[config.mk]
export PLATFORM = ihp-sg13g2
export DESIGN_NAME = game_logic_classic_multi_flat
export DESIGN_NICKNAME = d
export VERILOG_FILES = /design/src/rtl/game_logic_classic_multi_if.sv /design/src/rtl/game_logic_classic_multi.sv /design/src/flat_wrapper.sv
export SDC_FILE = /design/constraint.sdc
export NUM_CORES = 1
export LEC_CHECK = 0
export BUFFER_PORTS_ARGS = -buffer_cell sg13g2_buf_1
export CAP_MARGIN = 20
export CORE_MARGIN = 20
export CORE_UTILIZATION = 58
export DETAILED_ROUTE_END_ITERATION = 10
export PLACE_DENSITY = 0.83
export SYNTH_ARGS = -nofsm -noshare
export SYNTH_HDL_FRONTEND = slang
export SYNTH_SLANG_ARGS = --single-unit
[constraint.sdc]
create_clock -name clk -period 3.7 [get_ports clk]
set_clock_uncertainty 0.1 [all_clocks]
set_input_delay 0.74 -clock clk [delete_from_list [all_inputs] [get_ports clk]]
set_output_delay 0.74 -clock clk [all_outputs]
set_load 0.02 [all_outputs]
[src/rtl/game_logic_classic_multi_if.sv]
// rtl/game_logic_classic_multi_if.sv - classic-mode game controller signal bundle
interface game_logic_classic_multi_if #(
  parameter int N_ENEMY = 4,
  parameter int SCORE_W = 5,
  parameter int LED_W   = 16,
  parameter int SEG_W   = 16,
  parameter int HP_W    = 4
);
  logic                       enable_game_classic;
  logic                       mytank_state;
  logic [N_ENEMY*SCORE_W-1:0] scores;
  logic [SEG_W-1:0]           seg_classic;
  logic [LED_W-1:0]           led_classic;
  logic [HP_W-1:0]            hp_value;
  logic                       gameover_classic;

  // Game objects and mode control drive the inputs, the output mux reads the results
  modport master (
    output enable_game_classic,
    output mytank_state,
    output scores,
    input  seg_classic,
    input  led_classic,
    input  hp_value,
    input  gameover_classic
  );

  // The controller itself
  modport slave (
    input  enable_game_classic,
    input  mytank_state,
    input  scores,
    output seg_classic,
    output led_classic,
    output hp_value,
    output gameover_classic
  );
endinterface

[src/rtl/game_logic_classic_multi.sv]
// rtl/game_logic_classic_multi.sv - classic-mode score, HP and game-over controller
module game_logic_classic_multi #(
  parameter int N_ENEMY    = 4,
  parameter int SCORE_W    = 5,
  parameter int HP_MAX     = 8,
  parameter int HP_INIT    = 8,
  parameter int BONUS_STEP = 10,
  parameter int LED_W      = 16,
  parameter int SEG_W      = 16
) (
  input  logic                         clk,
  input  logic                         rst_n,
  game_logic_classic_multi_if.slave    bus
);
  localparam int SUM_W = SCORE_W + $clog2(N_ENEMY);
  localparam int HP_W  = $clog2(HP_MAX + 1);
  localparam int THR_W = SUM_W + 1;

  localparam logic [THR_W-1:0] THR_MAX   = '1;
  localparam logic [THR_W-1:0] THR_STEP  = THR_W'(BONUS_STEP);
  localparam logic [HP_W-1:0]  HP_INIT_V = HP_W'(HP_INIT);
  localparam logic [HP_W-1:0]  HP_MAX_V  = HP_W'(HP_MAX);

  typedef enum logic [1:0] {
    IDLE = 2'd0,
    PLAY = 2'd1,
    OVER = 2'd2
  } state_t;

  state_t             state;
  logic [HP_W-1:0]    hp;
  logic [THR_W-1:0]   next_thr;
  logic               tank_d;
  logic [SUM_W-1:0]   score_total;
  logic [SEG_W-1:0]   seg_q;
  logic [LED_W-1:0]   led_q;
  logic               gameover_q;

  logic [SUM_W-1:0]   sum_comb;
  logic               hit;
  logic               bonus;
  logic [HP_W-1:0]    hp_next;
  logic [THR_W:0]     thr_sum;
  logic [THR_W-1:0]   thr_adv;

  // HP bar: the top n LEDs lit, MSB first
  function automatic logic [LED_W-1:0] bar(input logic [HP_W-1:0] n);
    logic [LED_W-1:0] b;
    b = '0;
    for (int i = 0; i < LED_W; i++) begin
      if (i < int'(n)) b[LED_W-1-i] = 1'b1;
    end
    return b;
  endfunction

  // Sum of all enemy kill scores; SUM_W is wide enough that this never wraps
  always_comb begin
    sum_comb = '0;
    for (int i = 0; i < N_ENEMY; i++) begin
      sum_comb = sum_comb + SUM_W'(bus.scores[i*SCORE_W +: SCORE_W]);
    end
  end

  // Hit on the falling edge of the alive flag, bonus when the total reaches the threshold
  always_comb begin
    hit   = tank_d & ~bus.mytank_state;
    bonus = (state == PLAY) && ({1'b0, score_total} >= next_thr);
  end

  // Threshold advance saturates so a runaway threshold never wraps back into range
  always_comb begin
    thr_sum = {1'b0, next_thr} + {1'b0, THR_STEP};
    thr_adv = thr_sum[THR_W] ? THR_MAX : thr_sum[THR_W-1:0];
  end

  // Next HP: a simultaneous hit and bonus cancel; a bonus at the ceiling is dropped
  always_comb begin
    hp_next = hp;
    if (bonus && !hit) begin
      if (hp != HP_MAX_V) hp_next = hp + HP_W'(1);
    end else if (hit && !bonus) begin
      hp_next = hp - HP_W'(1);
    end
  end

  // Game FSM with score pipeline and registered display/LED/game-over outputs
  always_ff @(posedge clk or negedge rst_n) begin
    if (!rst_n) begin
      state       <= IDLE;
      hp          <= HP_INIT_V;
      next_thr    <= THR_STEP;
      tank_d      <= 1'b1;
      score_total <= '0;
      seg_q       <= '0;
      led_q       <= bar(HP_INIT_V);
      gameover_q  <= 1'b0;
    end else begin
      tank_d      <= bus.mytank_state;
      score_total <= sum_comb;
      seg_q       <= SEG_W'(score_total);
      if (!bus.enable_game_classic) begin
        state      <= IDLE;
        hp         <= HP_INIT_V;
        next_thr   <= THR_STEP;
        led_q      <= bar(HP_INIT_V);
        gameover_q <= 1'b0;
      end else begin
        case (state)
          IDLE: begin
            // A hit sampled on the start edge is deliberately not applied
            state      <= PLAY;
            hp         <= HP_INIT_V;
            next_thr   <= THR_STEP;
            led_q      <= bar(HP_INIT_V);
            gameover_q <= 1'b0;
          end
          PLAY: begin
            hp    <= hp_next;
            led_q <= bar(hp_next);
            if (bonus) next_thr <= thr_adv;
            if (hp_next == '0) begin
              state      <= OVER;
              gameover_q <= 1'b1;
            end
          end
          OVER: begin
            hp         <= '0;
            led_q      <= '0;
            gameover_q <= 1'b1;
          end
          default: begin
            state      <= IDLE;
            hp         <= HP_INIT_V;
            next_thr   <= THR_STEP;
            led_q      <= bar(HP_INIT_V);
            gameover_q <= 1'b0;
          end
        endcase
      end
    end
  end

  assign bus.seg_classic      = seg_q;
  assign bus.led_classic      = led_q;
  assign bus.hp_value         = hp;
  assign bus.gameover_classic = gameover_q;

endmodule

[src/flat_wrapper.sv]
// flat-port wrapper written by rule: the top's interface ports become plain ports
module game_logic_classic_multi_flat 
#(
  parameter int N_ENEMY    = 4,
  parameter int SCORE_W    = 5,
  parameter int HP_MAX     = 8,
  parameter int HP_INIT    = 8,
  parameter int BONUS_STEP = 10,
  parameter int LED_W      = 16,
  parameter int SEG_W      = 16
)
  (clk, rst_n, bus_enable_game_classic, bus_mytank_state, bus_scores, bus_seg_classic, bus_led_classic, bus_hp_value, bus_gameover_classic);
  game_logic_classic_multi_if #(.N_ENEMY(N_ENEMY), .SCORE_W(SCORE_W), .LED_W(LED_W), .SEG_W(SEG_W)) bus_i ();
  input  logic clk;
  input  logic rst_n;
  input wire logic [$bits(bus_i.enable_game_classic)-1:0] bus_enable_game_classic;
  input wire logic [$bits(bus_i.mytank_state)-1:0] bus_mytank_state;
  input wire logic [$bits(bus_i.scores)-1:0] bus_scores;
  output wire logic [$bits(bus_i.seg_classic)-1:0] bus_seg_classic;
  output wire logic [$bits(bus_i.led_classic)-1:0] bus_led_classic;
  output wire logic [$bits(bus_i.hp_value)-1:0] bus_hp_value;
  output wire logic [$bits(bus_i.gameover_classic)-1:0] bus_gameover_classic;
  assign bus_i.enable_game_classic = bus_enable_game_classic;
  assign bus_i.mytank_state = bus_mytank_state;
  assign bus_i.scores = bus_scores;
  assign bus_seg_classic = bus_i.seg_classic;
  assign bus_led_classic = bus_i.led_classic;
  assign bus_hp_value = bus_i.hp_value;
  assign bus_gameover_classic = bus_i.gameover_classic;
  game_logic_classic_multi #(.N_ENEMY(N_ENEMY), .SCORE_W(SCORE_W), .HP_MAX(HP_MAX), .HP_INIT(HP_INIT), .BONUS_STEP(BONUS_STEP), .LED_W(LED_W), .SEG_W(SEG_W)) u_core (.clk(clk), .rst_n(rst_n), .bus(bus_i));
endmodule
==> results.cfg, run 1 <==
[cts]
cts_tree = built
root_buffer = buf_4
clock_latency_ps = 230
cts_setup_buffers = 0
cts.sinks = 44
cts_buffers = 9
cts_max_level = 3
cts.path.max_buffers = 2
ctsHoldBuffers = 0
clkSlewWorstSetupHoldPaths_ps = 40
cts_resized = 0

[placement]
globalplace.congestion = 0.529
place_area_mm2 = 0.00580
dp_slack_ps = 1030
io_buffers = 50
hpwl_mm = 7.97
placed_cells = 437

[detailed_routing]
num_vias = 2863
wl_metal2_mm = 5.22
drc = 0
finalWirelength_mm = 9.85
vias_per_cell = 6.36
metal4_length_um = 507
ant_nets = 0
first_pass_iters = 5
avgRoutedWirePerCell_um = 21.9
drt_iter0_drc = 261
routed-wl-metal3_mm = 4.12
routed.top_layer = Metal5

[worst_setup_path]
cp_data_required_time_ps = 3710
cp.arrival_ps = 2470
crit_path_frequent_cell = a221oi_1
startpoint_type = input pin
reg2reg_slack_ps = 1700
max_stage_delay_ps = 260
setup.worst_path.end_class = flop
criticalPathCategory = in2reg
cp_max_fo = 5
worstPathCellList = buf_1 -> buf_1 -> xor2_1 -> xnor2_1 -> xor2_1 -> a21o_2 -> a221oi_1 -> a221oi_1 -> nand4_1 -> a221oi_1 -> nor4_1
cpMaxStageDelayCell = nand4_1

[sta]
slew_headroom_pct = 83.9
worstMarginPinSlew_ps = 403
slew_violations = 0
fin_hold_ws_ps = 124
fmax_ghz = 0.406
period_share_pct = 66.5
fin_tns_setup_ps = 0
layout_setup_ws_ps = 1240
setup_viol = 0
hold_viol = 0
drv_fanout = 0
rsz0062_at_grt = no
min_period_ps = 2460

[global_routing]
grt_usage_pct = 7.26
gr-total-overflow = 0
antenna_found_initial = 0
grt_first_pass_wirelength_mm = 16.3
grt_pass1_vias = 2799
grt_start_max_net_pins = 9

[cells_and_area]
layout.cells.most_common = buf_1
nFillCells = 497
final_cell_mix = buf_1, dfrbpq_1, nor2_1
drive_gt1_share_pct = 3.11
seq_area_mm2 = 0.00216
instances_no_fill = 450
post-route-util_pct = 64.7
multiInputGateArea_mm2 = 0.00294
fin_nets = 472
antenna_cells = 0
area_growth_pct = 7.57
design_area_mm2 = 0.00596

[logic_synthesis]
synth_top_cell_by_area = dfrbpq_1
synth_cells = 386
synth_top_area_share_pct = 38.9
ys_seq_area_share_pct = 38.9
yosysWarningCount = 1
synth_seq_cells = 44
netlist_area_mm2 = 0.00554
synth_area_leaders = dfrbpq_1, xnor2_1, a21oi_1, o21ai_1, nor2_1
synth.distinct_cells = 33
syn_area_per_cell_um2 = 14.3

[floorplan]
start_util_pct = 60.1
die_area_mm2 = 0.0190
num_rows = 25
io_pins = 61
die_y_um = 138
tapCellCount = 0
die_w_um = 138
core-area_mm2 = 0.00921

[pwr]
ir_drop_mv = 2.63
p_total_mw = 1.39
leakagePower_nw = 225
power_density_mw_per_mm2 = 233

[outcome]
status = finished clean

[job]
drv_cap = 0

[worst_hold_path]
hold_class = reg2reg
[layout make-up]
| class | count | share of cell area [%] |
|---|---|---|
| timing repair buffer | 68 | 8.29 |
| inverter | 27 | 2.47 |
| clock inverter | 4 | 0.366 |
| sequential | 44 | 36.2 |
| clock buffer | 9 | 2.19 |
| multi-input combinational | 288 | 49.3 |
| tie | 10 | 1.22 |
[state kept, by name, summed over array words and instances (netlist names)]
signal	cells
u_core.bus.hp_value	3
u_core.state	2
u_core.next_thr	8
u_core.bus.gameover_classic	1
u_core.score_total	7
u_core.bus.led_classic	15
u_core.bus.seg_classic	7
u_core.tank_d	1
[final timing paths]
| kind | from | end | depth (start not counted) |
|---|---|---|---|
| hold / removal | u_core.score_total[2]$_DFF_PN0_ | u_core.bus.seg_classic[2]$_DFF_PN0_ | 0 |
| setup reg to reg | u_core.next_thr[5]$_DFFE_PN0P_ | u_core.state[1]$_DFFE_PN0P_ | 10 |
| hold reg to reg | u_core.score_total[2]$_DFF_PN0_ | u_core.bus.seg_classic[2]$_DFF_PN0_ | 0 |
| max in group asynchronous | rst_n | u_core.bus.led_classic[13]$_DFF_PN1_ | 4 |
| min in group asynchronous | rst_n | u_core.bus.seg_classic[0]$_DFF_PN0_ | 1 |
| setup / recovery | bus_scores[2] | u_core.score_total[6]$_DFF_PN0_ | 11 |
[metal layers]
metal | GRT usage (%) | up-vias
Metal5 | 0 | -
Metal4 | 0 | 2
Metal3 | 10.7 | 107
Metal2 | 19.4 | 1274
Metal1 | - | 1480
[Yosys cell counts]
master / number
a21o_1: 9
a21o_2: 1
a21oi_1: 35
a221oi_1: 12
a22oi_1: 5
and2_1: 12
and3_1: 5
and4_1: 1
buf_1: 21
buf_16: 1
buf_8: 4
dfrbpq_1: 44
inv_1: 27
mux2_1: 3
nand2_1: 25
nand2b_1: 12
nand2b_2: 1
nand3_1: 11
nand3b_1: 5
nand4_1: 12
nor2_1: 36
nor2b_1: 6
nor3_1: 11
nor4_1: 3
o21ai_1: 35
or2_1: 6
or2_2: 2
or3_1: 2
or4_1: 5
or4_2: 1
tielo: 1
xnor2_1: 24
xor2_1: 8
[critical path, delay by kind of cell]
kind / cells / cell delay (ps)
xor+xnor: 3 / 560
compound gates: 4 / 590
simple gates: 2 / 340
buf+inv: 2 / 230
[logic make-up (layout without fill, tap and decap cells)]
kind of cell,count (synthesis),in the layout,share of synthesized area (%)
AO/OA/AOI/OAI,97,97,17.9
XOR/XNOR,32,32,8.39
buffers and inverters,53,108,7.93
flip-flops,44,44,38.9
multiplexers,3,3,0.983
other,1,10,0.131
AND/OR/NAND/NOR,156,156,25.7
[report_power, final]
| part | total [mW] | switching, mW | internal [mW] |
|---|---|---|---|
| clock network | 0.192 | 0.0990 | 0.0924 |
| registers | 0.798 | 0.0294 | 0.769 |
| logic | 0.400 | 0.254 | 0.146 |
| total | 1.39 | 0.382 | 1.01 |
(Power assumes the default switching activity.)
==> run 2: changes to the inputs <==
--- a/config.mk
+++ b/config.mk
@@ -5,12 +5,13 @@
 export SDC_FILE = /design/constraint.sdc
 export NUM_CORES = 1
 export LEC_CHECK = 0
+export ABC_AREA = 1
 export BUFFER_PORTS_ARGS = -buffer_cell sg13g2_buf_1
 export CAP_MARGIN = 20
 export CORE_MARGIN = 20
-export CORE_UTILIZATION = 58
+export CORE_UTILIZATION = 49
 export DETAILED_ROUTE_END_ITERATION = 10
-export PLACE_DENSITY = 0.83
+export PLACE_DENSITY = 0.77
 export SYNTH_ARGS = -nofsm -noshare
 export SYNTH_HDL_FRONTEND = slang
 export SYNTH_SLANG_ARGS = --single-unit
==> constraint.sdc (replaced) <==
create_clock -name clk -period 2.25 [get_ports clk]
set_clock_uncertainty 0.1 [all_clocks]
set_input_delay 0.45 -clock clk [delete_from_list [all_inputs] [get_ports clk]]
set_output_delay 0.45 -clock clk [all_outputs]
set_load 0.02 [all_outputs]
==> run 2 against run 1 <==
Cell area down 17%. Synthesized area down 21%. Critical path type is now reg2reg. First-iteration DRC count down 68%.
==> results.cfg, run 2 <==
[cts]
cts_resized = 0
clkSlewWorstSetupHoldPaths_ps = 50
cts_buffers = 9
cts.path.max_buffers = 2
root_buffer = buf_4
cts_max_level = 3
ctsHoldBuffers = 0
clock_latency_ps = 230
cts_setup_buffers = 0
cts.sinks = 44
cts_tree = built

[floorplan]
io_pins = 61
start_util_pct = 51.3
num_rows = 24
tapCellCount = 0
die_y_um = 135
die_w_um = 135
core-area_mm2 = 0.00853
die_area_mm2 = 0.0181

[detailed_routing]
first_pass_iters = 4
drc = 0
num_vias = 1862
drt_iter0_drc = 84
ant_nets = 0
routed-wl-metal3_mm = 2.88
vias_per_cell = 4.95
metal4_length_um = 91
finalWirelength_mm = 6.86
wl_metal2_mm = 3.88
avgRoutedWirePerCell_um = 18.2

[pwr]
p_total_mw = 2.59
p_int_mw = 1.81
power_density_mw_per_mm2 = 525
swShare_pct = 30.1
net-switching-power_uw = 779
ir_drop_mv = 4.09
p_comb_share_pct = 31.3
p_seq_share_pct = 56.4
pwr-share-clk_pct = 12.3
leakagePower_nw = 246

[placement]
place_area_mm2 = 0.00479
placed_cells = 363
io_buffers = 50
hpwl_mm = 5.65
globalplace.congestion = 0.518
dp_slack_ps = 322

[cells_and_area]
layout.cells.most_common = nand2_1
area_growth_pct = 12.9
largest_register_ffs = 15
final_cell_mix = nand2_1, buf_1, inv_1
antenna_cells = 0
drive_gt1_share_pct = 10.1
nFillCells = 478
instances_no_fill = 376
design_area_mm2 = 0.00494
post-route-util_pct = 57.9
fin_nets = 398

[sta]
hold_viol = 0
slew_headroom_pct = 88.4
drv_fanout = 0
worstMarginPinSlew_ps = 292
setup_viol = 0
layout_setup_ws_ps = 382
period_share_pct = 83.0
fin_hold_ws_ps = 102
slew_violations = 0
rsz0062_at_grt = no
fin_tns_setup_ps = 0
min_period_ps = 1870
fmax_ghz = 0.535

[job]
drv_cap = 0

[worst_setup_path]
cp.arrival_ps = 1880
reg2reg_depth = 19
setup.worst_path.end_class = flop
cp_data_required_time_ps = 2260
criticalPathCategory = reg2reg
startpoint_type = flop
cp_max_fo = 6

[logic_synthesis]
synth_top_area_share_pct = 49.3
synth.most_common_cell = nand2_1
netlist_area_mm2 = 0.00438
synth_area_leaders = dfrbpq_1, nand2_1, inv_1, xnor2_1, nand3_1
synth_cells = 307
synth_common_cells = nand2_1, inv_1, dfrbpq_1
ys_seq_area_share_pct = 49.3
ys.flop_type = dfrbpq_1
synth.distinct_cells = 23
synth_top_cell_by_area = dfrbpq_1
yosysWarningCount = 1
synth_seq_cells = 44
syn_area_per_cell_um2 = 14.3

[worst_hold_path]
hold_class = reg2reg
hold_depth = 0

[global_routing]
antenna_found_initial = 0
grt_usage_pct = 5.59
grt_start_max_net_pins = 9
grt_pass1_vias = 1931
grt_first_pass_wirelength_mm = 11.1
gr-total-overflow = 0

[outcome]
status = finished clean
[run 2: changes by cell type after synthesis, moves of 9 or more]
cell      before  now
nand2_1       25   60
a21oi_1       35   12
o21ai_1       35   12
inv_1         27   46
nand2_2        0   16
a221oi_1      12    0
and2_1        12    0
nand3_1       11   22
buf_1         21   11
nor2_1        36   26
xnor2_1       24   14
nand2b_1      12    3
[run 2: kinds of logic after synthesis]
family / count (synthesis) / synth area share, %
simple gates: 150 / 28.8
buf+inv: 62 / 8.46
xor+xnor: 21 / 6.97
flops: 44 / 49.3
other cells: 1 / 0.166
compound gates: 29 / 6.38
[run 2: layer usage]
metal | up-vias | share of wire (%) | track usage (%)
Metal5 | - | 0 | 0
Metal4 | 0 | 1.3 | 0
Metal3 | 21 | 42 | 8.39
Metal2 | 741 | 57 | 14.8
Metal1 | 1100 | - | -
[run 2: critical path, cell delays in order (launching register included)]
cell	delay [ps]
dfrbpq_1	250
inv_4	50
nand2_2	30
nand2_2	50
nand2_2	40
nand2_2	50
nand2_2	30
nand2_2	50
nand2_2	40
nand2_2	40
nand2_2	40
nand2_2	80
nor2_2	120
nand3_1	130
nand2_2	70
nand2_2	50
nand2_2	40
nand3_1	250
nand3_1	170
nand2_1	60
[run 2: worst paths after layout]
check / end / slack (ps) / startpoint
setup / recovery: u_core.bus.gameover_classic$_DFFE_PN0P_ / 380 / u_core.next_thr[1]$_DFFE_PN1P_
hold / removal: u_core.bus.seg_classic[0]$_DFF_PN0_ / 100 / u_core.score_total[0]$_DFF_PN0_
setup reg to reg: u_core.bus.gameover_classic$_DFFE_PN0P_ / 380 / u_core.next_thr[1]$_DFFE_PN1P_
hold reg to reg: u_core.bus.seg_classic[0]$_DFF_PN0_ / 100 / u_core.score_total[0]$_DFF_PN0_
max in group asynchronous: u_core.bus.led_classic[15]$_DFF_PN1_ / 1100 / rst_n
min in group asynchronous: u_core.bus.led_classic[1]$_DFF_PN0_ / 410 / rst_n
[run 2: layout make-up]
type / instances / area, um2 / area share [%]
Clock buffer: 9 / 131 / 2.64
Tie cell: 10 / 72.6 / 1.47
Multi-Input combinational cell: 200 / 1840 / 37.3
Inverter: 51 / 290 / 5.87
Timing Repair Buffer: 58 / 428 / 8.66
Clock inverter: 4 / 21.8 / 0.441
Sequential cell: 44 / 2160 / 43.6
[run 2: power by group through the flow]
stage	sequential [mW]	combinational [mW]	clock, mW
6_report	1.46	0.811	0.319
5_1_grt	1.48	0.915	0.355
4_1_cts	1.47	0.820	0.328
2_1_floorplan	1.50	0.562	0
3_3_place_gp	1.47	0.799	0
3_5_place_dp	1.48	0.815	0
